This run uses the ASAP7 PDK with modified .lib files. The gates' delay, capacitance and power values were changed, so the results differ from those of the original ASAP7. The other PDK files (.lef, .gds, wire RC) are unchanged.

--- src/rtl/adc0809_reader.sv ---
// ADC0809 reader: paces conversions from a sample timer, runs the ALE/START/EOC/OE
// handshake, captures the result and flags overruns and EOC timeouts.
module adc0809_reader #(
  parameter int unsigned SAMPLE_DIV  = 200,
  parameter int unsigned ADC_CLK_DIV = 1,
  parameter int unsigned START_W     = 2,
  parameter int unsigned OE_SETUP    = 2,
  parameter int unsigned TIMEOUT     = 255
) (
  input  logic       i_clk,
  input  logic       i_rst_n,
  input  logic       i_en,
  input  logic [2:0] i_chan,
  input  logic       i_eoc,
  input  logic [7:0] i_data_in,
  output logic       o_adc_clk,
  output logic [2:0] o_addr,
  output logic       o_ale,
  output logic       o_start,
  output logic       o_oe,
  output logic [7:0] o_sample,
  output logic       o_sample_valid,
  output logic       o_busy,
  output logic       o_overrun,
  output logic       o_timeout_err
);

  localparam logic [15:0] TICK_LAST  = 16'(SAMPLE_DIV - 1);
  localparam logic [15:0] ACLK_LAST  = 16'(ADC_CLK_DIV - 1);
  localparam logic [15:0] START_LAST = 16'(START_W - 1);
  localparam logic [15:0] OE_LAST    = 16'(OE_SETUP - 1);
  localparam logic [15:0] TO_LAST    = 16'(TIMEOUT - 1);

  typedef enum logic [2:0] {
    StIdle,
    StAddr,
    StStart,
    StWaitLo,
    StWaitHi,
    StRead,
    StDone
  } state_e;

  state_e      r_state;
  state_e      w_state_nxt;
  logic [15:0] r_cnt;
  logic [15:0] w_cnt_nxt;
  logic        w_latch_addr;
  logic        w_capture;
  logic        w_timeout;

  logic [15:0] r_aclk_cnt;
  logic        r_adc_clk;
  logic        r_eoc_meta;
  logic        r_eoc_s;
  logic [15:0] r_tick_cnt;
  logic        w_tick;
  logic [2:0]  r_addr;
  logic [7:0]  r_sample;
  logic        r_overrun;
  logic        r_timeout_err;

  // ADC conversion clock, free-running independent of i_en.
  always_ff @(posedge i_clk or negedge i_rst_n) begin
    if (!i_rst_n) begin
      r_aclk_cnt <= '0;
      r_adc_clk  <= 1'b0;
    end else if (r_aclk_cnt == ACLK_LAST) begin
      r_aclk_cnt <= '0;
      r_adc_clk  <= ~r_adc_clk;
    end else begin
      r_aclk_cnt <= r_aclk_cnt + 16'd1;
    end
  end

  always_ff @(posedge i_clk or negedge i_rst_n) begin
    if (!i_rst_n) begin
      r_eoc_meta <= 1'b0;
      r_eoc_s    <= 1'b0;
    end else begin
      r_eoc_meta <= i_eoc;
      r_eoc_s    <= r_eoc_meta;
    end
  end

  always_ff @(posedge i_clk or negedge i_rst_n) begin
    if (!i_rst_n) begin
      r_tick_cnt <= '0;
    end else if (r_tick_cnt == TICK_LAST) begin
      r_tick_cnt <= '0;
    end else begin
      r_tick_cnt <= r_tick_cnt + 16'd1;
    end
  end

  assign w_tick = (r_tick_cnt == TICK_LAST);

  always_ff @(posedge i_clk or negedge i_rst_n) begin
    if (!i_rst_n) begin
      r_state <= StIdle;
      r_cnt   <= '0;
    end else begin
      r_state <= w_state_nxt;
      r_cnt   <= w_cnt_nxt;
    end
  end

  // r_cnt is a per-state cycle counter, cleared on every state change.
  always_comb begin
    w_state_nxt  = r_state;
    w_cnt_nxt    = r_cnt + 16'd1;
    w_latch_addr = 1'b0;
    w_capture    = 1'b0;
    w_timeout    = 1'b0;
    unique case (r_state)
      StIdle: begin
        w_cnt_nxt = '0;
        if (w_tick && i_en) begin
          w_state_nxt  = StAddr;
          w_latch_addr = 1'b1;
        end
      end
      StAddr: begin
        w_cnt_nxt   = '0;
        w_state_nxt = StStart;
      end
      StStart: begin
        if (r_cnt == START_LAST) begin
          w_state_nxt = StWaitLo;
          w_cnt_nxt   = '0;
        end
      end
      StWaitLo: begin
        if (!r_eoc_s) begin
          w_state_nxt = StWaitHi;
          w_cnt_nxt   = '0;
        end else if (r_cnt == TO_LAST) begin
          w_state_nxt = StIdle;
          w_cnt_nxt   = '0;
          w_timeout   = 1'b1;
        end
      end
      StWaitHi: begin
        if (r_eoc_s) begin
          w_state_nxt = StRead;
          w_cnt_nxt   = '0;
        end else if (r_cnt == TO_LAST) begin
          w_state_nxt = StIdle;
          w_cnt_nxt   = '0;
          w_timeout   = 1'b1;
        end
      end
      StRead: begin
        if (r_cnt == OE_LAST) begin
          w_state_nxt = StDone;
          w_cnt_nxt   = '0;
          w_capture   = 1'b1;
        end
      end
      StDone: begin
        w_state_nxt = StIdle;
        w_cnt_nxt   = '0;
      end
      default: begin
        w_state_nxt = StIdle;
        w_cnt_nxt   = '0;
      end
    endcase
  end

  // A tick arriving in any non-idle state, including DONE, is dropped as an overrun.
  always_ff @(posedge i_clk or negedge i_rst_n) begin
    if (!i_rst_n) begin
      r_addr        <= '0;
      r_sample      <= '0;
      r_overrun     <= 1'b0;
      r_timeout_err <= 1'b0;
    end else begin
      if (w_latch_addr) begin
        r_addr <= i_chan;
      end
      if (w_capture) begin
        r_sample <= i_data_in;
      end
      if (w_tick && (r_state != StIdle)) begin
        r_overrun <= 1'b1;
      end
      if (w_timeout) begin
        r_timeout_err <= 1'b1;
      end
    end
  end

  // Strobes decode straight from the state register so reset drops them at once.
  assign o_adc_clk      = r_adc_clk;
  assign o_addr         = r_addr;
  assign o_ale          = (r_state == StAddr);
  assign o_start        = (r_state == StStart);
  assign o_oe           = (r_state == StRead);
  assign o_sample       = r_sample;
  assign o_sample_valid = (r_state == StDone);
  assign o_busy         = (r_state != StIdle);
  assign o_overrun      = r_overrun;
  assign o_timeout_err  = r_timeout_err;

endmodule

--- config.mk ---
export PLATFORM = asap7
export DESIGN_NAME = adc0809_reader
export DESIGN_NICKNAME = d
export VERILOG_FILES = /design/src/rtl/adc0809_reader.sv
export SDC_FILE = /design/constraint.sdc
export NUM_CORES = 1
export LEC_CHECK = 0
export BC_NLDM_LIB_FILES = /design/modified/asap7sc7p5t_AO_RVT_FF_nldm_211120.lib /design/modified/asap7sc7p5t_INVBUF_RVT_FF_nldm_220122.lib /design/modified/asap7sc7p5t_OA_RVT_FF_nldm_211120.lib /design/modified/asap7sc7p5t_SIMPLE_RVT_FF_nldm_211120.lib /design/modified/asap7sc7p5t_SEQ_RVT_FF_nldm_220123.lib
export BUFFER_PORTS_ARGS = -buffer_cell BUFx2_ASAP7_75t_R
export CAP_MARGIN = 10
export CORE_ASPECT_RATIO = 1.1
export CORE_MARGIN = 2
export CORE_UTILIZATION = 59
export CORNER = BC
export DETAILED_ROUTE_END_ITERATION = 12
export GPL_ROUTABILITY_DRIVEN = 0
export PLACE_DENSITY = 0.91
export SYNTH_ARGS = -nofsm -noshare
export SYNTH_HDL_FRONTEND = slang
export SYNTH_SLANG_ARGS = --single-unit
export TNS_END_PERCENT = 50
--- constraint.sdc ---
# times in ps, capacitances in fF
create_clock -name i_clk -period 810 [get_ports i_clk]
set_input_delay 81 -clock i_clk [delete_from_list [all_inputs] [get_ports i_clk]]
set_output_delay 81 -clock i_clk [all_outputs]
set_load 10 [all_outputs]
--- asap7_excerpts/config.mk ---
# Excerpt of asap7/config.mk
# The design's config.mk overrides what is set with ?=.
export DONT_USE_CELLS          = *x1p*_ASAP7* *xp*_ASAP7*
export DONT_USE_CELLS          += SDF* ICG*
export MIN_ROUTING_LAYER       ?= M2
export MIN_CLK_ROUTING_LAYER   ?= M4
export MAX_ROUTING_LAYER       ?= M7
--- asap7_excerpts/tech.lef ---
# Excerpt of asap7/lef/asap7_tech_1x_201209.lef
LAYER M2
  TYPE ROUTING ;
  DIRECTION HORIZONTAL ;
  WIDTH 0.018 ;
  PITCH 0.045 0.036 ;
END M2
LAYER M3
  TYPE ROUTING ;
  DIRECTION VERTICAL ;
  PITCH 0.036 ;
  WIDTH 0.018 ;
END M3
LAYER M4
  TYPE ROUTING ;
  DIRECTION HORIZONTAL ;
  PITCH 0.048 ;
  WIDTH 0.024 ;
END M4
LAYER M5
  TYPE ROUTING ;
  DIRECTION VERTICAL ;
  PITCH 0.048 ;
  WIDTH 0.024 ;
END M5
LAYER M6
  TYPE ROUTING ;
  DIRECTION HORIZONTAL ;
  PITCH 0.064 ;
  WIDTH 0.032 ;
END M6
LAYER M7
  TYPE ROUTING ;
  DIRECTION VERTICAL ;
  PITCH 0.064 ;
  WIDTH 0.032 ;
  TYPE ROUTING ;
  DIRECTION VERTICAL ;
END M7
# Excerpt of asap7/lef/asap7sc7p5t_28_R_1x_220121a.lef
SITE asap7sc7p5t
  CLASS CORE ;
  SIZE 0.054 BY 0.270 ;
END asap7sc7p5t
--- asap7_excerpts/setRC.tcl ---
# Excerpt of asap7/setRC.tcl
# Resistance in kohm and capacitance in fF, per um of wire. Final timing uses extracted values instead.
set_layer_rc -layer M2 -resistance 4.62311E-02 -capacitance 1.84542E-01
set_layer_rc -layer M3 -resistance 3.63251E-02 -capacitance 1.53955E-01
set_layer_rc -layer M4 -resistance 2.03083E-02 -capacitance 1.89434E-01
set_layer_rc -layer M5 -resistance 1.93005E-02 -capacitance 1.71593E-01
set_layer_rc -layer M6 -resistance 1.18619E-02 -capacitance 1.76146E-01
set_layer_rc -layer M7 -resistance 1.25311E-02 -capacitance 1.47030E-01
set_wire_rc -signal -resistance 3.23151E-02 -capacitance 1.73323E-01
set_wire_rc -clock -resistance 5.13971E-02 -capacitance 1.44549E-01
--- asap7_excerpts/modified/cells.lib ---
/* Modified .lib (not the original ASAP7 values) */
/* Excerpt of the modified library that the flow read. Cells: for some kinds of gate, the type with
   the most total area after synthesis of the first run. It also covers part of the worst setup path
   after synthesis of the first run. Some of that path's arcs have their delay table, with only the
   index points near the path's slews and loads. The other tables are samples, cut to their first
   index points. All files have the units and conditions of the first. Everything else is left out.
   */
/* /design/modified/asap7sc7p5t_AO_RVT_FF_nldm_211120.lib (modified) */
library (asap7sc7p5t_AO_RVT_FF_nldm_211120) {
  delay_model : table_lookup;
  capacitive_load_unit (1,ff);
  leakage_power_unit : "1pW";
  time_unit : "1ps";
  voltage_unit : "1V";
  input_threshold_pct_fall : 50;
  input_threshold_pct_rise : 50;
  nom_voltage : 0.77;
  output_threshold_pct_fall : 50;
  output_threshold_pct_rise : 50;
  slew_lower_threshold_pct_fall : 10;
  slew_lower_threshold_pct_rise : 10;
  slew_upper_threshold_pct_fall : 90;
  slew_upper_threshold_pct_rise : 90;
  lu_table_template (delay_template_7x7_x1) {
    variable_1 : input_net_transition;
    variable_2 : total_output_net_capacitance;
  }
  cell (AO21x1_ASAP7_75t_R) {
    area : 0.08748;
    leakage_power () {
      value : 108.26;
    }
    pin (Y) {
      direction : output;
      function : "(A1 * A2) + (B)";
      timing () {
        related_pin : "A1";
        timing_sense : positive_unate;
        timing_type : combinational;
        cell_rise (delay_template_7x7_x1) {
          index_1 ("5, 10");
          index_2 ("0.72, 1.44");
          values ( \
            "13.0438, 15.4501", \
            "13.9726, 16.3828" \
          );
        }
      }
    }
    pin (A1) {
      direction : input;
      capacitance : 0.874211;
    }
    pin (A2) {
      direction : input;
      capacitance : 0.894184;
    }
    pin (B) {
      direction : input;
      capacitance : 0.894593;
    }
  }
}
/* /design/modified/asap7sc7p5t_INVBUF_RVT_FF_nldm_220122.lib (modified) */
library (asap7sc7p5t_INVBUF_RVT_FF_nldm_211120) {
  lu_table_template (delay_template_7x7_x1) {
    variable_1 : input_net_transition;
    variable_2 : total_output_net_capacitance;
  }
  cell (BUFx2_ASAP7_75t_R) {
    area : 0.0729;
    leakage_power () {
      value : 143.515;
    }
    pin (Y) {
      direction : output;
      function : "A";
      timing () {
        related_pin : "A";
        timing_sense : positive_unate;
        timing_type : combinational;
        cell_rise (delay_template_7x7_x1) {
          index_1 ("5, 10");
          index_2 ("1.44, 2.88, 5.76");
          values ( \
            "18.0945, 21.3556, 27.1381", \
            "20.2687, 23.5215, 29.3076" \
          );
        }
      }
    }
    pin (A) {
      direction : input;
      capacitance : 0.628976;
    }
  }
  cell (INVx1_ASAP7_75t_R) {
    area : 0.04374;
    leakage_power () {
      value : 46.9673;
    }
    pin (Y) {
      direction : output;
      function : "!A";
      timing () {
        related_pin : "A";
        timing_sense : negative_unate;
        timing_type : combinational;
        cell_rise (delay_template_7x7_x1) {
          index_1 ("5, 10");
          index_2 ("0.72, 1.44");
          values ( \
            "5.76583, 7.9582", \
            "7.40664, 9.8251" \
          );
        }
      }
    }
    pin (A) {
      direction : input;
      capacitance : 0.970877;
    }
  }
}
/* /design/modified/asap7sc7p5t_OA_RVT_FF_nldm_211120.lib (modified) */
library (asap7sc7p5t_OA_RVT_FF_nldm_211120) {
  lu_table_template (delay_template_7x7_x1) {
    variable_1 : input_net_transition;
    variable_2 : total_output_net_capacitance;
  }
  cell (OAI21x1_ASAP7_75t_R) {
    area : 0.11664;
    leakage_power () {
      value : 125.457;
    }
    pin (Y) {
      direction : output;
      function : "(!A1 * !A2) + (!B)";
      timing () {
        related_pin : "A1";
        timing_sense : negative_unate;
        timing_type : combinational;
        cell_rise (delay_template_7x7_x1) {
          index_1 ("5, 10, 20");
          index_2 ("0.72, 1.44, 2.88");
          values ( \
            "15.4769, 19.3663, 26.8914", \
            "18.5329, 22.3613, 29.9094", \
            "23.6331, 28.3682, 36.4537" \
          );
        }
      }
    }
    pin (A1) {
      direction : input;
      capacitance : 1.40031;
    }
    pin (A2) {
      direction : input;
      capacitance : 1.21918;
    }
    pin (B) {
      direction : input;
      capacitance : 1.55815;
    }
  }
}
/* /design/modified/asap7sc7p5t_SIMPLE_RVT_FF_nldm_211120.lib (modified) */
library (asap7sc7p5t_SIMPLE_RVT_FF_nldm_250407) {
  lu_table_template (delay_template_7x7) {
    variable_1 : input_net_transition;
    variable_2 : total_output_net_capacitance;
  }
  power_lut_template (power_template_7x7) {
    variable_1 : input_transition_time;
    variable_2 : total_output_net_capacitance;
  }
  cell (AND3x1_ASAP7_75t_R) {
    area : 0.08748;
    cell_leakage_power : 110.91;
    leakage_power () {
      value : 110.91;
    }
    pin (Y) {
      direction : output;
      function : "(A * B * C)";
      timing () {
        related_pin : "A";
        timing_sense : positive_unate;
        timing_type : combinational;
        cell_rise (delay_template_7x7) {
          index_1 ("5, 10");
          index_2 ("0.72, 1.44");
          values ( \
            "28.7016, 33.3663", \
            "30.9897, 35.6285" \
          );
        }
      }
    }
    pin (A) {
      direction : input;
      capacitance : 0.829719;
    }
    pin (B) {
      direction : input;
      capacitance : 0.777808;
    }
    pin (C) {
      direction : input;
      capacitance : 0.81968;
    }
  }
  cell (NAND2x1_ASAP7_75t_R) {
    area : 0.08748;
    cell_leakage_power : 152.618;
    leakage_power () {
      value : 152.618;
    }
    pin (Y) {
      direction : output;
      function : "(!A) + (!B)";
      timing () {
        related_pin : "A";
        timing_sense : negative_unate;
        timing_type : combinational;
        cell_rise (delay_template_7x7) {
          index_1 ("5, 10");
          index_2 ("0.72, 1.44, 2.88");
          values ( \
            "13.8038, 17.3678, 24.2958", \
            "16.7213, 20.3066, 27.2817" \
          );
        }
      }
      internal_power () {
        related_pin : "B";
        rise_power (power_template_7x7) {
          index_1 ("5, 10");
          index_2 ("0.72, 1.44, 2.88");
          values ( \
            "0.445466, 0.487039, 0.525076", \
            "0.406292, 0.44236, 0.484312" \
          );
        }
      }
    }
    pin (A) {
      direction : input;
      capacitance : 1.30557;
    }
    pin (B) {
      direction : input;
      capacitance : 1.30747;
    }
  }
  cell (NOR2x1_ASAP7_75t_R) {
    area : 0.08748;
    cell_leakage_power : 69.2681;
    leakage_power () {
      value : 69.2681;
    }
    pin (Y) {
      direction : output;
      function : "(!A * !B)";
      timing () {
        related_pin : "A";
        timing_sense : negative_unate;
        timing_type : combinational;
        cell_rise (delay_template_7x7) {
          index_1 ("5, 10");
          index_2 ("0.72, 1.44, 2.88");
          values ( \
            "10.7772, 13.7777, 19.6464", \
            "12.713, 15.8093, 21.7073" \
          );
        }
      }
    }
    pin (A) {
      direction : input;
      capacitance : 1.08944;
    }
    pin (B) {
      direction : input;
      capacitance : 1.10419;
    }
  }
  cell (OR3x1_ASAP7_75t_R) {
    area : 0.08748;
    cell_leakage_power : 150.71;
    leakage_power () {
      value : 150.71;
    }
    pin (Y) {
      direction : output;
      function : "(A) + (B) + (C)";
    }
    pin (A) {
      direction : input;
      capacitance : 0.830193;
    }
    pin (B) {
      direction : input;
      capacitance : 0.778747;
    }
    pin (C) {
      direction : input;
      capacitance : 0.82076;
    }
  }
  cell (OR4x2_ASAP7_75t_R) {
    area : 0.11664;
    pin (Y) {
      direction : output;
      function : "(A) + (B) + (C) + (D)";
      timing () {
        related_pin : "D";
        timing_sense : positive_unate;
        timing_type : combinational;
        cell_fall (delay_template_7x7) {
          index_1 ("20, 40, 80");
          index_2 ("1.44, 2.88, 5.76, 11.52");
          values ( \
            "66.4009, 72.822, 83.1001, 99.9428", \
            "71.5645, 77.9829, 88.271, 105.14", \
            "79.0821, 85.7069, 96.3126, 113.511" \
          );
        }
      }
    }
    pin (A) {
      direction : input;
      capacitance : 0.83433;
    }
    pin (B) {
      direction : input;
      capacitance : 0.779742;
    }
    pin (C) {
      direction : input;
      capacitance : 0.776837;
    }
    pin (D) {
      direction : input;
      capacitance : 0.799738;
    }
  }
  cell (OR5x1_ASAP7_75t_R) {
    area : 0.11664;
    pin (Y) {
      direction : output;
      function : "(A) + (B) + (C) + (D) + (E)";
      timing () {
        related_pin : "A";
        timing_sense : positive_unate;
        timing_type : combinational;
        cell_fall (delay_template_7x7) {
          index_1 ("40, 80");
          index_2 ("1.44, 2.88, 5.76");
          values ( \
            "71.6641, 81.7771, 98.4296", \
            "86.1855, 96.3681, 113.314" \
          );
        }
      }
      timing () {
        related_pin : "E";
        timing_sense : positive_unate;
        timing_type : combinational;
        cell_fall (delay_template_7x7) {
          index_1 ("40, 80");
          index_2 ("2.88, 5.76");
          values ( \
            "87.2614, 103.948", \
            "93.66, 110.584" \
          );
        }
      }
    }
    pin (A) {
      direction : input;
      capacitance : 0.720522;
    }
    pin (B) {
      direction : input;
      capacitance : 0.663547;
    }
    pin (C) {
      direction : input;
      capacitance : 0.661002;
    }
    pin (D) {
      direction : input;
      capacitance : 0.661518;
    }
    pin (E) {
      direction : input;
      capacitance : 0.713294;
    }
  }
  cell (TIEHIx1_ASAP7_75t_R) {
    area : 0.04374;
    cell_leakage_power : 1.46159;
    leakage_power () {
      value : 1.46159;
    }
    pin (H) {
      direction : output;
      function : "1";
    }
  }
  cell (XOR2x2_ASAP7_75t_R) {
    area : 0.16038;
    cell_leakage_power : 198.727;
    leakage_power () {
      value : 198.727;
    }
    pin (Y) {
      direction : output;
      function : "(A * !B) + (!A * B)";
      timing () {
        related_pin : "B";
        timing_sense : non_unate;
        timing_type : combinational;
        cell_rise (delay_template_7x7) {
          index_1 ("20, 40");
          index_2 ("1.44, 2.88");
          values ( \
            "50.1836, 54.827", \
            "58.0225, 62.6453" \
          );
        }
      }
      internal_power () {
        related_pin : "B";
        rise_power (power_template_7x7) {
          index_1 ("5, 10, 20");
          index_2 ("1.44, 2.88");
          values ( \
            "1.95592, 1.97635", \
            "1.9374, 1.96196", \
            "1.92691, 1.94995" \
          );
        }
      }
    }
    pin (A) {
      direction : input;
      capacitance : 1.17507;
    }
    pin (B) {
      direction : input;
      capacitance : 1.27645;
    }
  }
}
/* /design/modified/asap7sc7p5t_SEQ_RVT_FF_nldm_220123.lib (modified) */
library (asap7sc7p5t_SEQ_RVT_FF_nldm_220123) {
  lu_table_template (delay_template_7x7) {
    variable_1 : input_net_transition;
    variable_2 : total_output_net_capacitance;
  }
  power_lut_template (passive_power_template_7x1) {
    variable_1 : input_transition_time;
  }
  cell (DFFASRHQNx1_ASAP7_75t_R) {
    area : 0.37908;
    leakage_power () {
      value : 232.619;
    }
    pin (QN) {
      direction : output;
      function : "IQN";
      timing () {
        related_pin : "CLK";
        timing_sense : non_unate;
        timing_type : rising_edge;
        cell_fall (delay_template_7x7) {
          index_1 ("5, 10");
          index_2 ("1.44, 2.88, 5.76");
          values ( \
            "64.7051, 74.8106, 90.2238", \
            "67.1646, 77.2712, 92.6798" \
          );
        }
      }
    }
    pin (CLK) {
      direction : input;
      capacitance : 0.588688;
      internal_power () {
        when : "(!D * !RESETN * !SETN * !QN)";
        rise_power (passive_power_template_7x1) {
          index_1 ("5, 10, 20");
          values ( \
            "0.638895, 0.629651, 0.620697" \
          );
        }
      }
    }
    pin (D) {
      direction : input;
      capacitance : 0.729412;
    }
    pin (RESETN) {
      direction : input;
      capacitance : 0.939404;
    }
    pin (SETN) {
      direction : input;
      capacitance : 1.36242;
    }
    ff (IQN,IQNN) {
      clear : "!SETN";
      clocked_on : "CLK";
      next_state : "!D";
      preset : "!RESETN";
    }
  }
}
Results with the modified .lib:
Use of the excerpt's cells after synthesis of the first run

Instances and area:

| library cell     | count | total area (um^2) |
|---|---|---|
| DFFASRHQNx1      | 67    | 25.398 |
| XOR2x2           | 21    | 3.368 |
| NAND2x1          | 21    | 1.837 |
| AND3x1           | 20    | 1.750 |
| OAI21x1          | 12    | 1.400 |
| OR3x1            | 15    | 1.312 |
| INVx1            | 25    | 1.094 |
| AO21x1           | 12    | 1.050 |
| NOR2x1           | 12    | 1.050 |
| OR5x1            | 4     | 0.467 |
| BUFx2            | 6     | 0.437 |
| OR4x2            | 3     | 0.350 |
| TIEHIx1          | 1     | 0.044 |
| other types (15) | 61    | 6.692 |
| total            | 280   | 46.248 |

Cell delays on the worst setup path before layout of the first run

Ideal clock, no wire load.

Path type: register -> register
Launch clock arrival: 0.0 ps

Arcs:

| library cell | pins      | transitions  | input slew (ps) | fanout | output load (fF) | arc delay (ps) |
|---|---|---|---|---|---|---|
| DFFASRHQNx1  | CLK -> QN | rise -> fall | 0.0             | 6      | 5.58             | 86.8 |
| OR5x1        | A -> Y    | fall -> fall | 63.4            | 4      | 4.02             | 97.0 |
| OR5x1        | E -> Y    | fall -> fall | 56.3            | 4      | 4.10             | 97.0 |
| OR4x2        | D -> Y    | fall -> fall | 57.0            | 4      | 3.99             | 85.3 |
| OR4x2        | D -> Y    | fall -> fall | 38.4            | 1      | 1.27             | 70.4 |
| XOR2x2       | B -> Y    | fall -> rise | 24.1            | 1      | 0.73             | 49.5 |

Arrival: 485.9 ps
Required time: 785.6 ps
Setup slack: 299.7 ps

Results with the modified .lib:
==> results of run 1 <==
[cell families after synthesis]
group                  synth area share, %
AO/OA/AOI/OAI                         8.67
XOR/XNOR                              8.32
flip-flops                            54.9
buffers and inverters                 3.31
other                               0.0946
AND/OR/NAND/NOR                       24.7
[critical path, cell delays in order, from the launching register on]
cell and delay (ps):
DFFASRHQNx1_ASAP7_75t_R 105, OR5x1_ASAP7_75t_R 104, OR5x1_ASAP7_75t_R 101, OR4x2_ASAP7_75t_R 88, OR4x2_ASAP7_75t_R 71, XOR2x2_ASAP7_75t_R 50
[routing by layer]
metal / global-route usage [%] / vias to the layer above
M7: 0 / -
M6: 0 / 0
M5: 2.00 / 0
M4: 1.85 / 29
M3: 11.0 / 159
M2: 12.2 / 1661
M1: - / 1105
[cells in the mapped netlist]
cell type	n	area [um2]
TIEHIx1_ASAP7_75t_R	1	0.0437
OR3x4_ASAP7_75t_R	2	0.262
NAND2x1_ASAP7_75t_R	21	1.84
DFFASRHQNx1_ASAP7_75t_R	67	25.4
OR5x1_ASAP7_75t_R	4	0.467
OR3x1_ASAP7_75t_R	15	1.31
AND5x1_ASAP7_75t_R	5	0.583
AOI22x1_ASAP7_75t_R	1	0.146
OA211x2_ASAP7_75t_R	1	0.117
AND2x2_ASAP7_75t_R	12	1.05
NOR3x1_ASAP7_75t_R	1	0.160
NAND3x1_ASAP7_75t_R	1	0.160
OA31x2_ASAP7_75t_R	2	0.437
XNOR2x2_ASAP7_75t_R	3	0.481
AND4x1_ASAP7_75t_R	8	0.816
BUFx2_ASAP7_75t_R	6	0.437
XOR2x2_ASAP7_75t_R	21	3.37
OR4x1_ASAP7_75t_R	9	0.919
AO22x1_ASAP7_75t_R	1	0.131
OR4x2_ASAP7_75t_R	3	0.350
AO21x1_ASAP7_75t_R	12	1.05
AO32x1_ASAP7_75t_R	1	0.117
OAI21x1_ASAP7_75t_R	12	1.40
OA21x2_ASAP7_75t_R	6	0.612
INVx1_ASAP7_75t_R	25	1.09
AND3x1_ASAP7_75t_R	20	1.75
NOR2x1_ASAP7_75t_R	12	1.05
OR2x2_ASAP7_75t_R	8	0.700
[flip-flops by register name (all words and copies together) (netlist names)]
| signal | cells |
|---|---|
| o_adc_clk | 1 |
| o_addr | 3 |
| o_overrun | 1 |
| o_sample | 8 |
| o_timeout_err | 1 |
| r_aclk_cnt | 16 |
| r_cnt | 16 |
| r_eoc_meta | 1 |
| r_eoc_s | 1 |
| r_state | 3 |
| r_tick_cnt | 16 |
[where the power goes]
part / switching (uW) / leakage, uW / total (uW) / internal, uW
Combinational: 8.26 / 0.0282 / 11.2 / 2.90
Clock: 47.6 / 0.00124 / 83.2 / 35.6
Sequential: 0.430 / 0.00844 / 139 / 138
[cell type report]
class                   instances  area (um2)
inverters                      25        1.09
tie cells                      67        2.93
multi-input cells             181        19.3
flip-flops and latches         67        25.4
clock inverters                 2       0.117
fillers                       339        20.2
clock buffers                  14        1.11
repair buffers                 35        2.57
well taps                      66        1.92
[metrics by stage]
stage / hold slack (ps) / power (uW) / cells
final: 16.7 / 233 / 457
after global routing: 10.7 / 239 / 457
after CTS: 0.875 / 233 / 456
after detailed placement: 55.1 / 154 / 440
after global placement: 53.6 / 154 / 440
after floorplan: 50.7 / 148 / 346
[path summary, 6_finish.rpt]
check / start / end / slack [ps] / cells past startpoint
worst max-delay path: r_tick_cnt[0] / r_tick_cnt[15] / 271 / 5
worst min-delay path: i_data_in[5] / o_sample[5] / 17 / 2
worst max register to register: r_tick_cnt[0] / r_tick_cnt[15] / 271 / 5
worst min register to register: r_eoc_meta / r_eoc_s / 47 / 1
max in group asynchronous: i_rst_n / r_aclk_cnt[5] / 692 / 2
min in group asynchronous: i_rst_n / r_cnt[2] / 48 / 2
==> impl_results.html, run 1 <==
<table>
<tr><th>Metric</th><th>Value</th></tr>
<tr><th colspan="2">Floorplanning</th></tr>
<tr><td>Die Y</td><td>between 10 and 15 um</td></tr>
<tr><td>Ports placed on the boundary</td><td>34</td></tr>
<tr><td>Floorplan die width</td><td>12.4 um</td></tr>
<tr><td>Starting Density</td><td>62.0%</td></tr>
<tr><td>Floorplan die area</td><td>~170 um2</td></tr>
<tr><td>Area of the core</td><td>between 70 and 80 um2</td></tr>
<tr><td>Row count</td><td>33</td></tr>
<tr><th colspan="2">Timing</th></tr>
<tr><td>Final setup vio count</td><td>0</td></tr>
<tr><td>Setup total negative slack</td><td>0 ps</td></tr>
<tr><td>Count of pins over their slew limit</td><td>0</td></tr>
<tr><td>Post-route clock period utilization</td><td>between 60% and 70%</td></tr>
<tr><td>Fin worst setup slack</td><td>~270 ps</td></tr>
<tr><td>Slew Limit Headroom</td><td>a little over a fifth</td></tr>
<tr><td>Worst slew pin tran</td><td>roughly 250 ps</td></tr>
<tr><td>Hold violation total from the final report</td><td>0</td></tr>
<tr><td>Unrepaired setup endpoints after global routing</td><td>false</td></tr>
<tr><td>Fmax achieved</td><td>between 1500 and 2000 MHz</td></tr>
<tr><td>Clock tree skew after final layout</td><td>a little under 6 ps</td></tr>
<tr><td>Crit path time final</td><td>around 540 ps</td></tr>
<tr><th colspan="2">Drt</th></tr>
<tr><td>Post-Route WL</td><td>740 um</td></tr>
<tr><td>First-iteration detailed-routing DRC count</td><td>88</td></tr>
<tr><td>M2 layer wirelength in the final routing</td><td>264 um</td></tr>
<tr><td>Vias/cell</td><td>6.46</td></tr>
<tr><td>Routed length on M4</td><td>roughly 70 um</td></tr>
<tr><td>Post-route antenna net violation count</td><td>0</td></tr>
<tr><td>DR WL M3</td><td>between 300 and 400 um</td></tr>
<tr><td>Number of vias after detailed routing</td><td>2954</td></tr>
<tr><td>Top layer used by detailed routing</td><td>M5</td></tr>
<tr><td>Remaining DRCs</td><td>0</td></tr>
<tr><td>Number of iterations in the first detailed-routing pass</td><td>3</td></tr>
<tr><td>Final routed wire length divided by cell count</td><td>1.62 um</td></tr>
<tr><th colspan="2">Cells and area</th></tr>
<tr><td>Area delta synth-&gt;final</td><td>17.7%</td></tr>
<tr><td>Final net count</td><td>401</td></tr>
<tr><td>Number of antenna repair diodes</td><td>0</td></tr>
<tr><td>Fraction of layout cells with a size suffix above 1</td><td>between 20% and 30%</td></tr>
<tr><td>Core Util, Final</td><td>~73%</td></tr>
<tr><td>Cell area after layout</td><td>~54 um2</td></tr>
<tr><td>Most frequent cells in the layout</td><td>67 x DFFASRHQNx1_ASAP7_75t_R, 67 x TIEHIx1_ASAP7_75t_R, 46 x BUFx2_ASAP7_75t_R</td></tr>
<tr><th colspan="2">Global route</th></tr>
<tr><td>Wire length of the first global-routing pass</td><td>approximately 1200 um</td></tr>
<tr><td>Vias in the first global route</td><td>2627</td></tr>
<tr><td>Largest net degree at the start of global routing</td><td>68</td></tr>
<tr><td>GRT Overall Usage</td><td>5.52%</td></tr>
<tr><td>Remaining global-route overflow</td><td>0</td></tr>
<tr><th colspan="2">Synth</th></tr>
<tr><td>Gate Count Post-Synth</td><td>between 200 and 300</td></tr>
<tr><td>Count of synthesis-stage warnings from yosys</td><td>1</td></tr>
<tr><td>Number of distinct library cells after synthesis</td><td>28</td></tr>
<tr><td>Number of synthesized register bits</td><td>67</td></tr>
<tr><td>Average size of a mapped cell</td><td>0.165 um2</td></tr>
<tr><td>Cell area after synthesis</td><td>approximately 46 um2</td></tr>
<tr><td>Sequential element share of the synthesized area</td><td>about 55%</td></tr>
<tr><th colspan="2">Outcome</th></tr>
<tr><td>Run status</td><td>finished, final reports clean</td></tr>
<tr><th colspan="2">Pwr</th></tr>
<tr><td>Leakage component of the power</td><td>roughly 0.038 uW</td></tr>
<tr><td>PwrDens</td><td>around 4300 mW/mm2</td></tr>
<tr><td>Worst-case vdd ir drop</td><td>1.11 mV</td></tr>
<tr><th colspan="2">Clock network</th></tr>
<tr><td>Total of hold buffers inserted after clock tree synthesis</td><td>0</td></tr>
<tr><td>TritonCTS clock tree</td><td>built</td></tr>
<tr><td>CTS H-Tree Depth</td><td>3</td></tr>
<tr><td>Number of gates resized after CTS</td><td>0</td></tr>
<tr><td>Clock buffer count from CTS</td><td>9</td></tr>
<tr><td>Number of sinks driven by the clock tree</td><td>67</td></tr>
<tr><td>Buffer type at the clock tree root</td><td>BUFx2_ASAP7_75t_R</td></tr>
<tr><td>Largest buffer count on any clock path</td><td>2</td></tr>
<tr><td>Clock-pin transition on the worst setup and hold timing paths</td><td>between 30 and 40 ps</td></tr>
<tr><td>Clock latency reported for the late side of the worst-skew pair</td><td>between 60 and 70 ps</td></tr>
<tr><td>Postcts setup bufs</td><td>0</td></tr>
<tr><th colspan="2">Min path</th></tr>
<tr><td>Worst Hold Class</td><td>in -&gt; reg</td></tr>
<tr><th colspan="2">Place</th></tr>
<tr><td>Post-Place Worst Slack</td><td>285 ps</td></tr>
<tr><td>Dpl cell area</td><td>~53 um2</td></tr>
<tr><td>Final HPWL from detailed placement</td><td>about 550 um</td></tr>
<tr><td>Number of I/O port buffers</td><td>33</td></tr>
<tr><th colspan="2">Worst setup path</th></tr>
<tr><td>Crit path max fanout</td><td>6</td></tr>
<tr><td>Kind of critical path</td><td>reg -&gt; reg</td></tr>
<tr><td>Worst path required time</td><td>858 ps</td></tr>
<tr><td>Startpoint kind of the worst setup timing path</td><td>flop</td></tr>
<tr><td>Arrival time worst endpoint</td><td>~590 ps</td></tr>
<tr><td>Nature of the critical path endpoint</td><td>flop</td></tr>
<tr><th colspan="2">Flow run</th></tr>
<tr><td>Max-capacitance violation count</td><td>0</td></tr>
</table>
No activity file was read; power rests on OpenSTA's default activity.
==> run 2: changes to the inputs <==
- ABC_AREA: not set -> 1
- CORE_UTILIZATION: 59 -> 54
- PLACE_DENSITY: 0.91 -> 0.88
- clock period: 810 -> 435 ps (I/O delays scaled with it)
Results with the modified .lib:
==> impl_results.html, run 2 <==
<table>
<tr><th>Metric</th><th>Value</th></tr>
<tr><th colspan="2">Drt</th></tr>
<tr><td>Number of vias after detailed routing</td><td>3449 (was 2954)</td></tr>
<tr><td>First-iteration detailed-routing DRC count</td><td>72 (was 88)</td></tr>
<tr><td>Remaining DRCs</td><td>0 (unchanged)</td></tr>
<tr><td>Final routed wire length divided by cell count</td><td>1.43 um (was 1.62 um)</td></tr>
<tr><td>Vias/cell</td><td>5.84 (was 6.46)</td></tr>
<tr><td>Post-Route WL</td><td>844 um (was 740 um)</td></tr>
<tr><td>Number of iterations in the first detailed-routing pass</td><td>2 (was 3)</td></tr>
<tr><td>Post-route antenna net violation count</td><td>0 (unchanged)</td></tr>
<tr><th colspan="2">Worst setup path</th></tr>
<tr><td>Ordered cell list for the critical path</td><td>INVx2 -&gt; AND3x1 -&gt; BUFx3 -&gt; BUFx2 (was OR5x1 -&gt; OR5x1 -&gt; OR4x2 -&gt; OR4x2 -&gt; XOR2x2)</td></tr>
<tr><td>Nature of the critical path endpoint</td><td>primary output (was flop)</td></tr>
<tr><td>CP max stage cell</td><td>DFFASRHQNx1_ASAP7_75t_R (unchanged)</td></tr>
<tr><td>R2R depth</td><td>7 (was 5)</td></tr>
<tr><td>Crit path max fanout</td><td>11 (was 6)</td></tr>
<tr><td>Startpoint kind of the worst setup timing path</td><td>flop (unchanged)</td></tr>
<tr><td>Arrival time worst endpoint</td><td>352 ps (was 587 ps)</td></tr>
<tr><td>Top cell family by delay on the critical path</td><td>buffers and inverters (was simple AND/OR/NAND/NOR gates)</td></tr>
<tr><td>Reg-to-reg critical path startpoint</td><td>r_cnt[4] (was r_tick_cnt[0])</td></tr>
<tr><td>Max incr delay on CP</td><td>108 ps (was 105 ps)</td></tr>
<tr><td>Worst path buffer plus inverter count</td><td>3 (was 0)</td></tr>
<tr><td>Kind of critical path</td><td>reg -&gt; out (was reg -&gt; reg)</td></tr>
<tr><td>Capture instance of the worst register-to-register path</td><td>r_cnt[14] (was r_tick_cnt[15])</td></tr>
<tr><td>Worst path required time</td><td>392 ps (was 858 ps)</td></tr>
<tr><td>Register-to-register setup slack</td><td>48 ps (was 271 ps)</td></tr>
<tr><th colspan="2">Clock network</th></tr>
<tr><td>Buffer type at the clock tree root</td><td>BUFx2_ASAP7_75t_R (unchanged)</td></tr>
<tr><td>TritonCTS clock tree</td><td>built (unchanged)</td></tr>
<tr><td>Clock buffer count from CTS</td><td>9 (unchanged)</td></tr>
<tr><td>Number of gates resized after CTS</td><td>0 (unchanged)</td></tr>
<tr><td>Postcts setup bufs</td><td>0 (unchanged)</td></tr>
<tr><td>Largest buffer count on any clock path</td><td>2 (unchanged)</td></tr>
<tr><td>Total of hold buffers inserted after clock tree synthesis</td><td>26 (was 0)</td></tr>
<tr><td>Number of sinks driven by the clock tree</td><td>67 (unchanged)</td></tr>
<tr><td>CTS H-Tree Depth</td><td>3 (unchanged)</td></tr>
<tr><td>Clock latency reported for the late side of the worst-skew pair</td><td>70 ps (was 68 ps)</td></tr>
<tr><td>Clock-pin transition on the worst setup and hold timing paths</td><td>39 ps (was 38 ps)</td></tr>
<tr><th colspan="2">Timing</th></tr>
<tr><td>Worst slew pin tran</td><td>163 ps (was 250 ps)</td></tr>
<tr><td>Hold slack final</td><td>5.94 ps (was 16.7 ps)</td></tr>
<tr><td>Final setup vio count</td><td>0 (unchanged)</td></tr>
<tr><td>Setup total negative slack</td><td>0 ps (unchanged)</td></tr>
<tr><td>Clock tree skew after final layout</td><td>7.28 ps (was 5.76 ps)</td></tr>
<tr><td>Fmax achieved</td><td>roughly 2500 MHz</td></tr>
<tr><td>Slew Limit Headroom</td><td>49.2% (was 21.8%)</td></tr>
<tr><td>Count of pins over their slew limit</td><td>0 (unchanged)</td></tr>
<tr><td>Crit path time final</td><td>396 ps</td></tr>
<tr><td>Hold violation total from the final report</td><td>0 (unchanged)</td></tr>
<tr><td>Post-route clock period utilization</td><td>slightly above 90%</td></tr>
<tr><td>Unrepaired setup endpoints after global routing</td><td>false (unchanged)</td></tr>
<tr><th colspan="2">Pwr</th></tr>
<tr><td>Clock share of power</td><td>34.5% (was 35.7%)</td></tr>
<tr><td>Total power draw</td><td>446 uW (was 233 uW)</td></tr>
<tr><td>Worst-case vdd ir drop</td><td>2.65 mV (was 1.11 mV)</td></tr>
<tr><td>PwrDens</td><td>6750 mW/mm2 (was 4280 mW/mm2)</td></tr>
<tr><td>Logic gate share of total power</td><td>5.7% (was 4.8%)</td></tr>
<tr><td>Part of the total power dissipated in sequential elements</td><td>59.8% (was 59.5%)</td></tr>
<tr><td>Leakage component of the power</td><td>0.0475 uW (was 0.0379 uW)</td></tr>
<tr><td>Switching power total</td><td>104 uW (was 56.3 uW)</td></tr>
<tr><td>Internal</td><td>342 uW (was 177 uW)</td></tr>
<tr><td>Switching share of power</td><td>23.4% (was 24.2%)</td></tr>
<tr><th colspan="2">Global route</th></tr>
<tr><td>Remaining global-route overflow</td><td>0 (unchanged)</td></tr>
<tr><td>Vias in the first global route</td><td>3330 (was 2627)</td></tr>
<tr><td>Wire length of the first global-routing pass</td><td>1490 um (was 1210 um)</td></tr>
<tr><td>Largest net degree at the start of global routing</td><td>68 (unchanged)</td></tr>
<tr><td>GRT Overall Usage</td><td>5.42% (was 5.52%)</td></tr>
<tr><th colspan="2">Min path</th></tr>
<tr><td>Hold Path Origin</td><td>i_en (was i_data_in[5])</td></tr>
<tr><td>Hold Crit Endpoint</td><td>r_state[0] (was o_sample[5])</td></tr>
<tr><td>Number of cells on the worst hold path</td><td>4 (was 2)</td></tr>
<tr><td>Worst Hold Class</td><td>in -&gt; reg (unchanged)</td></tr>
<tr><th colspan="2">Cells and area</th></tr>
<tr><td>Final net count</td><td>526 (was 401)</td></tr>
<tr><td>Largest registers</td><td>r_aclk_cnt x16, r_cnt x16, r_tick_cnt x16 (unchanged)</td></tr>
<tr><td>Cell area after layout</td><td>66.2 um2 (was 54.4 um2)</td></tr>
<tr><td>Fraction of layout cells with a size suffix above 1</td><td>30.1% (was 27.9%)</td></tr>
<tr><td>Fill cell total of the finished layout</td><td>458 (was 339)</td></tr>
<tr><td>Core Util, Final</td><td>67.1% (was 73.0%)</td></tr>
<tr><td>Commonest non-fill, non-tap cell in the layout</td><td>INVx1_ASAP7_75t_R</td></tr>
<tr><td>Number of antenna repair diodes</td><td>0 (unchanged)</td></tr>
<tr><td>Area delta synth-&gt;final</td><td>18.9% (was 17.7%)</td></tr>
<tr><td>Most frequent cells in the layout</td><td>76 x INVx1_ASAP7_75t_R, 70 x BUFx2_ASAP7_75t_R, 67 x DFFASRHQNx1_ASAP7_75t_R, 67 x TIEHIx1_ASAP7_75t_R, 39 x NOR2x1_ASAP7_75t_R (was 67 x DFFASRHQNx1_ASAP7_75t_R, 67 x TIEHIx1_ASAP7_75t_R, 46 x BUFx2_ASAP7_75t_R)</td></tr>
<tr><th colspan="2">Synth</th></tr>
<tr><td>Average size of a mapped cell</td><td>0.148 um2 (was 0.165 um2)</td></tr>
<tr><td>Gate Count Post-Synth</td><td>375 (was 280)</td></tr>
<tr><td>Main area contributors after synthesis</td><td>DFFASRHQNx1_ASAP7_75t_R 46%, AOI21x1_ASAP7_75t_R 7.8%, NOR2x1_ASAP7_75t_R 6.1%, XOR2x2_ASAP7_75t_R 6.1%, INVx1_ASAP7_75t_R 6.0% (was DFFASRHQNx1_ASAP7_75t_R 55%, XOR2x2_ASAP7_75t_R 7.3%, NAND2x1_ASAP7_75t_R 4.0%, AND3x1_ASAP7_75t_R 3.8%, OAI21x1_ASAP7_75t_R 3.0%)</td></tr>
<tr><td>Cell accounting for the most synthesized area</td><td>DFFASRHQNx1_ASAP7_75t_R (unchanged)</td></tr>
<tr><td>Top-count cell post-synth</td><td>INVx1_ASAP7_75t_R (was DFFASRHQNx1_ASAP7_75t_R)</td></tr>
<tr><td>Top cells by count, synth</td><td>76 x INVx1_ASAP7_75t_R, 67 x DFFASRHQNx1_ASAP7_75t_R, 39 x NOR2x1_ASAP7_75t_R, 37 x AOI21x1_ASAP7_75t_R (was 67 x DFFASRHQNx1_ASAP7_75t_R, 25 x INVx1_ASAP7_75t_R, 21 x NAND2x1_ASAP7_75t_R, 21 x XOR2x2_ASAP7_75t_R, 20 x AND3x1_ASAP7_75t_R)</td></tr>
<tr><td>Sequential element share of the synthesized area</td><td>45.6% (was 54.9%)</td></tr>
<tr><td>Cell area after synthesis</td><td>55.7 um2 (was 46.2 um2)</td></tr>
<tr><td>Predominant post-synthesis flop cell</td><td>DFFASRHQNx1_ASAP7_75t_R (unchanged)</td></tr>
<tr><td>Async SR Flop Fraction</td><td>100% (unchanged)</td></tr>
<tr><td>Share of Yosys cell area claimed by the top area cell type</td><td>45.6% (was 54.9%)</td></tr>
<tr><td>Number of distinct library cells after synthesis</td><td>28 (unchanged)</td></tr>
<tr><td>Count of synthesis-stage warnings from yosys</td><td>1 (unchanged)</td></tr>
<tr><td>Number of synthesized register bits</td><td>67 (unchanged)</td></tr>
<tr><th colspan="2">Flow run</th></tr>
<tr><td>Max-capacitance violation count</td><td>0 (unchanged)</td></tr>
<tr><th colspan="2">Place</th></tr>
<tr><td>Number of I/O port buffers</td><td>33 (unchanged)</td></tr>
<tr><td>Final HPWL from detailed placement</td><td>635 um (was 546 um)</td></tr>
<tr><td>Dpl cell area</td><td>63.0 um2 (was 53.1 um2)</td></tr>
<tr><th colspan="2">Floorplanning</th></tr>
<tr><td>Starting Density</td><td>56.4% (was 62.0%)</td></tr>
<tr><td>Area of the core</td><td>98.6 um2 (was 74.6 um2)</td></tr>
<tr><td>Die Y</td><td>14.6 um (was 13.3 um)</td></tr>
<tr><td>Ports placed on the boundary</td><td>34 (unchanged)</td></tr>
<tr><td>Floorplan die area</td><td>200 um2 (was 165 um2)</td></tr>
<tr><td>Floorplan die width</td><td>13.7 um (was 12.4 um)</td></tr>
<tr><td>Row count</td><td>38 (was 33)</td></tr>
<tr><th colspan="2">Outcome</th></tr>
<tr><td>Run status</td><td>finished, final reports clean (unchanged)</td></tr>
</table>
==> run 2: how the worst max path moves through the flow <==
stage               startpoint        end  cells past startpoint
global placement      r_cnt[4]  r_cnt[14]                      7
floorplan           r_state[2]  r_cnt[10]                      6
finish              r_state[2]       o_oe                      4
CTS                 r_state[1]     o_busy                      3
global route        r_state[2]       o_oe                      4
detailed placement    r_cnt[4]  r_cnt[14]                      7
==> run 2: layer usage <==
layer | vias to the layer above | GRT usage, % | part of all wire [%] | wire length [um]
M2 | 1910 | 11.8 | 38 | 320
M6 | 0 | 0 | 0 | 0
M3 | 165 | 11.6 | 54 | 453
M5 | 0 | 1.52 | 1.7 | 14
M7 | - | 0 | 0 | 0
M1 | 1351 | - | - | -
M4 | 23 | 1.39 | 6.6 | 56
==> run 2: kinds of logic after synthesis <==
family	share of synthesized area (%)
buffers and inverters	7.65
other	0.0786
DFF	45.6
xor gates and xnor gates	6.91
AOI/OAI and AO/OA	12.2
and+or+nand+nor	27.5
==> run 2: layout make-up <==
class                           count  area, um2  share of cell area (%)
Clock inverter                      2      0.117                   0.176
Multi-Input combinational cell    221       26.0                    39.2
Tie cell                           67       2.93                    4.43
Clock buffer                       13       1.08                    1.63
Inverter                           81       3.62                    5.46
Timing Repair Buffer               64       4.84                    7.32
Tap cell                           76       2.22                    3.35
Sequential cell                    67       25.4                    38.4
==> run 2: power by group through the flow <==
stage | registers [uW] | logic, uW | clock network [uW]
finish | 267 | 25.4 | 154
global route | 267 | 26.8 | 163
CTS | 267 | 24.7 | 156
detailed placement | 276 | 18.2 | 0
global placement | 276 | 18.0 | 0
floorplan | 275 | 8.33 | 0
==> run 2: metrics by stage <==
stage / instances / setup WS (ps)
5_1_grt: 591 / 25.9
3_5_place_dp: 549 / 56.6
2_1_floorplan: 441 / 76.8
4_1_cts: 590 / 38.2
3_3_place_gp: 549 / 61.4
6_report: 591 / 39.1
==> run 2: worst min-delay path, delay by kind of cell <==
| family | cells | cell delay (ps) |
|---|---|---|
| AO/OA/AOI/OAI | 3 | 38 |
| buffers and inverters | 1 | 20 |
==> run 3: changes to the inputs <==
- CELL_PAD_IN_SITES_DETAIL_PLACEMENT: not set -> 0
- CELL_PAD_IN_SITES_GLOBAL_PLACEMENT: not set -> 2
- CORE_ASPECT_RATIO: 1.1 -> not set
- CORE_UTILIZATION: 54 -> 38
- PLACE_DENSITY: 0.88 -> 0.89
Results with the modified .lib:
==> impl_results.html, run 3 (synthesized netlist as in run 2, its figures left out) <==
<table>
<tr><th>Metric</th><th>Value</th></tr>
<tr><th colspan="2">Outcome</th></tr>
<tr><td>Run status</td><td>finished, final reports clean (unchanged)</td></tr>
<tr><th colspan="2">Clock network</th></tr>
<tr><td>Clock-pin transition on the worst setup and hold timing paths</td><td>25 ps (was 39 ps)</td></tr>
<tr><td>Number of sinks driven by the clock tree</td><td>67 (unchanged)</td></tr>
<tr><td>Clock buffer count from CTS</td><td>9 (unchanged)</td></tr>
<tr><td>CTS H-Tree Depth</td><td>3 (unchanged)</td></tr>
<tr><td>TritonCTS clock tree</td><td>built (unchanged)</td></tr>
<tr><td>Buffer type at the clock tree root</td><td>BUFx4_ASAP7_75t_R (was BUFx2_ASAP7_75t_R)</td></tr>
<tr><td>Largest buffer count on any clock path</td><td>2 (unchanged)</td></tr>
<tr><td>Clock latency reported for the late side of the worst-skew pair</td><td>70 ps (about the same)</td></tr>
<tr><th colspan="2">Timing</th></tr>
<tr><td>Crit path time final</td><td>395 ps (was 396 ps)</td></tr>
<tr><td>Slew Limit Headroom</td><td>51.1% (was 49.2%)</td></tr>
<tr><td>Setup total negative slack</td><td>0 ps (unchanged)</td></tr>
<tr><td>Fin worst setup slack</td><td>40.4 ps (was 39.1 ps)</td></tr>
<tr><td>Post-route clock period utilization</td><td>90.7% (was 91.0%)</td></tr>
<tr><td>Worst slew pin tran</td><td>156 ps (was 163 ps)</td></tr>
<tr><td>Hold slack final</td><td>7.46 ps (was 5.94 ps)</td></tr>
<tr><td>Hold violation total from the final report</td><td>0 (unchanged)</td></tr>
<tr><td>Count of pins over their slew limit</td><td>0 (unchanged)</td></tr>
<tr><td>Fmax achieved</td><td>2530 MHz (about the same)</td></tr>
<tr><td>Clock tree skew after final layout</td><td>3.89 ps (was 7.28 ps)</td></tr>
<tr><td>Final setup vio count</td><td>0 (unchanged)</td></tr>
<tr><td>Unrepaired setup endpoints after global routing</td><td>false (unchanged)</td></tr>
<tr><th colspan="2">Cells and area</th></tr>
<tr><td>Area delta synth-&gt;final</td><td>19.5% (was 18.9%)</td></tr>
<tr><td>Core Util, Final</td><td>46.5% (was 67.1%)</td></tr>
<tr><td>Fill cell total of the finished layout</td><td>734 (was 458)</td></tr>
<tr><td>Most frequent cells in the layout</td><td>76 x INVx1_ASAP7_75t_R, 67 x DFFASRHQNx1_ASAP7_75t_R, 67 x TIEHIx1_ASAP7_75t_R (was 76 x INVx1_ASAP7_75t_R, 70 x BUFx2_ASAP7_75t_R, 67 x DFFASRHQNx1_ASAP7_75t_R, 67 x TIEHIx1_ASAP7_75t_R, 39 x NOR2x1_ASAP7_75t_R)</td></tr>
<tr><td>Largest registers</td><td>r_aclk_cnt x16, r_cnt x16, r_tick_cnt x16 (unchanged)</td></tr>
<tr><td>Number of antenna repair diodes</td><td>0 (unchanged)</td></tr>
<tr><td>Cell area after layout</td><td>66.5 um2 (was 66.2 um2)</td></tr>
<tr><td>Fraction of layout cells with a size suffix above 1</td><td>30.0% (was 30.1%)</td></tr>
<tr><td>Final net count</td><td>524 (was 526)</td></tr>
<tr><td>Commonest non-fill, non-tap cell in the layout</td><td>INVx1_ASAP7_75t_R (unchanged)</td></tr>
<tr><th colspan="2">Worst setup path</th></tr>
<tr><td>Worst path depth</td><td>4 (unchanged)</td></tr>
<tr><td>Worst path buffer plus inverter count</td><td>3 (unchanged)</td></tr>
<tr><td>Crit path max fanout</td><td>11 (unchanged)</td></tr>
<tr><td>Ordered cell list for the critical path</td><td>INVx1 -&gt; AND3x1 -&gt; BUFx3 -&gt; BUFx2 (was INVx2 -&gt; AND3x1 -&gt; BUFx3 -&gt; BUFx2)</td></tr>
<tr><td>Nature of the critical path endpoint</td><td>primary output (unchanged)</td></tr>
<tr><td>Top cell family by delay on the critical path</td><td>buffers and inverters (unchanged)</td></tr>
<tr><td>Timing startpoint of the critical path</td><td>r_state[0] (was r_state[2])</td></tr>
<tr><td>CP max stage cell</td><td>DFFASRHQNx1_ASAP7_75t_R (unchanged)</td></tr>
<tr><td>Arrival time worst endpoint</td><td>351 ps (was 352 ps)</td></tr>
<tr><td>Startpoint kind of the worst setup timing path</td><td>flop (unchanged)</td></tr>
<tr><td>Max incr delay on CP</td><td>100 ps (was 108 ps)</td></tr>
<tr><td>R2R depth</td><td>7 (unchanged)</td></tr>
<tr><td>Reg-to-reg critical path startpoint</td><td>r_cnt[4] (unchanged)</td></tr>
<tr><td>Capture point of the worst path</td><td>o_oe (unchanged)</td></tr>
<tr><td>Kind of critical path</td><td>reg -&gt; out (unchanged)</td></tr>
<tr><td>Worst path required time</td><td>392 ps (about the same)</td></tr>
<tr><td>Register-to-register setup slack</td><td>57 ps (was 48 ps)</td></tr>
<tr><td>Capture instance of the worst register-to-register path</td><td>r_cnt[7] (was r_cnt[14])</td></tr>
<tr><th colspan="2">Global route</th></tr>
<tr><td>GRT Overall Usage</td><td>4.35% (was 5.42%)</td></tr>
<tr><td>Wire length of the first global-routing pass</td><td>1490 um (about the same)</td></tr>
<tr><td>Largest net degree at the start of global routing</td><td>68 (unchanged)</td></tr>
<tr><td>Remaining global-route overflow</td><td>0 (unchanged)</td></tr>
<tr><td>Vias in the first global route</td><td>3270 (was 3330)</td></tr>
<tr><th colspan="2">Place</th></tr>
<tr><td>Post-Place Worst Slack</td><td>62.6 ps (was 56.6 ps)</td></tr>
<tr><td>Dpl cell area</td><td>63.2 um2 (was 63.0 um2)</td></tr>
<tr><td>Number of I/O port buffers</td><td>33 (unchanged)</td></tr>
<tr><td>Final HPWL from detailed placement</td><td>638 um (was 635 um)</td></tr>
<tr><th colspan="2">Drt</th></tr>
<tr><td>First-iteration detailed-routing DRC count</td><td>75 (was 72)</td></tr>
<tr><td>Final routed wire length divided by cell count</td><td>1.40 um (was 1.43 um)</td></tr>
<tr><td>M2 layer wirelength in the final routing</td><td>334 um (was 320 um)</td></tr>
<tr><td>Vias/cell</td><td>5.48 (was 5.84)</td></tr>
<tr><td>Number of vias after detailed routing</td><td>3299 (was 3449)</td></tr>
<tr><td>Number of iterations in the first detailed-routing pass</td><td>4 (was 2)</td></tr>
<tr><td>DR WL M3</td><td>431 um (was 453 um)</td></tr>
<tr><td>Remaining DRCs</td><td>0 (unchanged)</td></tr>
<tr><td>Routed length on M4</td><td>54 um (was 56 um)</td></tr>
<tr><td>Post-route antenna net violation count</td><td>0 (unchanged)</td></tr>
<tr><td>Post-Route WL</td><td>840 um (was 844 um)</td></tr>
<tr><th colspan="2">Floorplanning</th></tr>
<tr><td>Die Y</td><td>16.1 um (was 14.6 um)</td></tr>
<tr><td>Row count</td><td>44 (was 38)</td></tr>
<tr><td>Floorplan die width</td><td>16.1 um (was 13.7 um)</td></tr>
<tr><td>Floorplan die area</td><td>259 um2 (was 200 um2)</td></tr>
<tr><td>Ports placed on the boundary</td><td>34 (unchanged)</td></tr>
<tr><td>Starting Density</td><td>38.9% (was 56.4%)</td></tr>
<tr><td>Area of the core</td><td>143 um2 (was 98.6 um2)</td></tr>
<tr><th colspan="2">Pwr</th></tr>
<tr><td>PwrDens</td><td>7100 mW/mm2 (was 6750 mW/mm2)</td></tr>
<tr><td>Leakage component of the power</td><td>0.0473 uW (was 0.0475 uW)</td></tr>
<tr><td>Worst-case vdd ir drop</td><td>2.29 mV (was 2.65 mV)</td></tr>
<tr><th colspan="2">Min path</th></tr>
<tr><td>Worst Hold Class</td><td>in -&gt; async (was in -&gt; reg)</td></tr>
<tr><th colspan="2">Flow run</th></tr>
<tr><td>Max-capacitance violation count</td><td>0 (unchanged)</td></tr>
</table>
[run 3: where the power goes]
group          switching (uW)  internal, uW  leakage (uW)
sequential              0.336           266       0.00865
combinational            15.6          9.20        0.0370
clock                    96.6          84.4       0.00165
total                     113           360        0.0473
[run 3: cell type report]
type                    count  area [um2]  area share, %
multi-input cells         221        26.0           39.0
flip-flops and latches     67        25.4           38.2
repair buffers             62        4.62           6.95
inverters                  81        3.62           5.43
tie cells                  67        2.93           4.40
well taps                  88        2.57           3.86
clock buffers              11        1.11           1.67
clock inverters             5       0.335          0.504
[run 3: worst min path at each step]
stage,startpoint,endpoint,slack (ps),cells after the start
final,i_rst_n,o_sample[1],7,3
after global routing,i_en,r_state[1],5,3
after CTS,i_en,r_state[1],6,3
after detailed placement,i_eoc,r_eoc_meta,44,1
after global placement,i_eoc,r_eoc_meta,44,1
after floorplan,i_rst_n,o_adc_clk,16,0
[run 3: routing by layer]
layer / vias to the layer above / GRT usage (%) / part of all wire (%)
M1: 1348 / - / -
M3: 103 / 8.90 / 51
M7: - / 0 / 0
M4: 28 / 1.98 / 6.4
M2: 1820 / 9.05 / 40
M6: 0 / 0 / 0
M5: 0 / 1.19 / 2.4
[run 3: metrics by stage]
| step | power, uW | std cells |
|---|---|---|
| after floorplan | 284 | 441 |
| after global placement | 294 | 560 |
| after detailed placement | 294 | 560 |
| after CTS | 477 | 602 |
| after global routing | 486 | 602 |
| final | 472 | 602 |
[run 3: worst register-to-register path: cells and delay by family (launching register included)]
kind | cells | stage delay (ps)
compound gates | 1 | 12
buf+inv | 1 | 52
simple gates | 5 | 195
flops | 1 | 97
[run 3: what timing repair did]
action | CTS | global route
setup buffers | 0 | 0
hold buffers | 26 | 0
endpoints found under the hold margin | 43 | 0
endpoints found under the setup margin | 0 | 0
gates resized for setup | 0 | 0
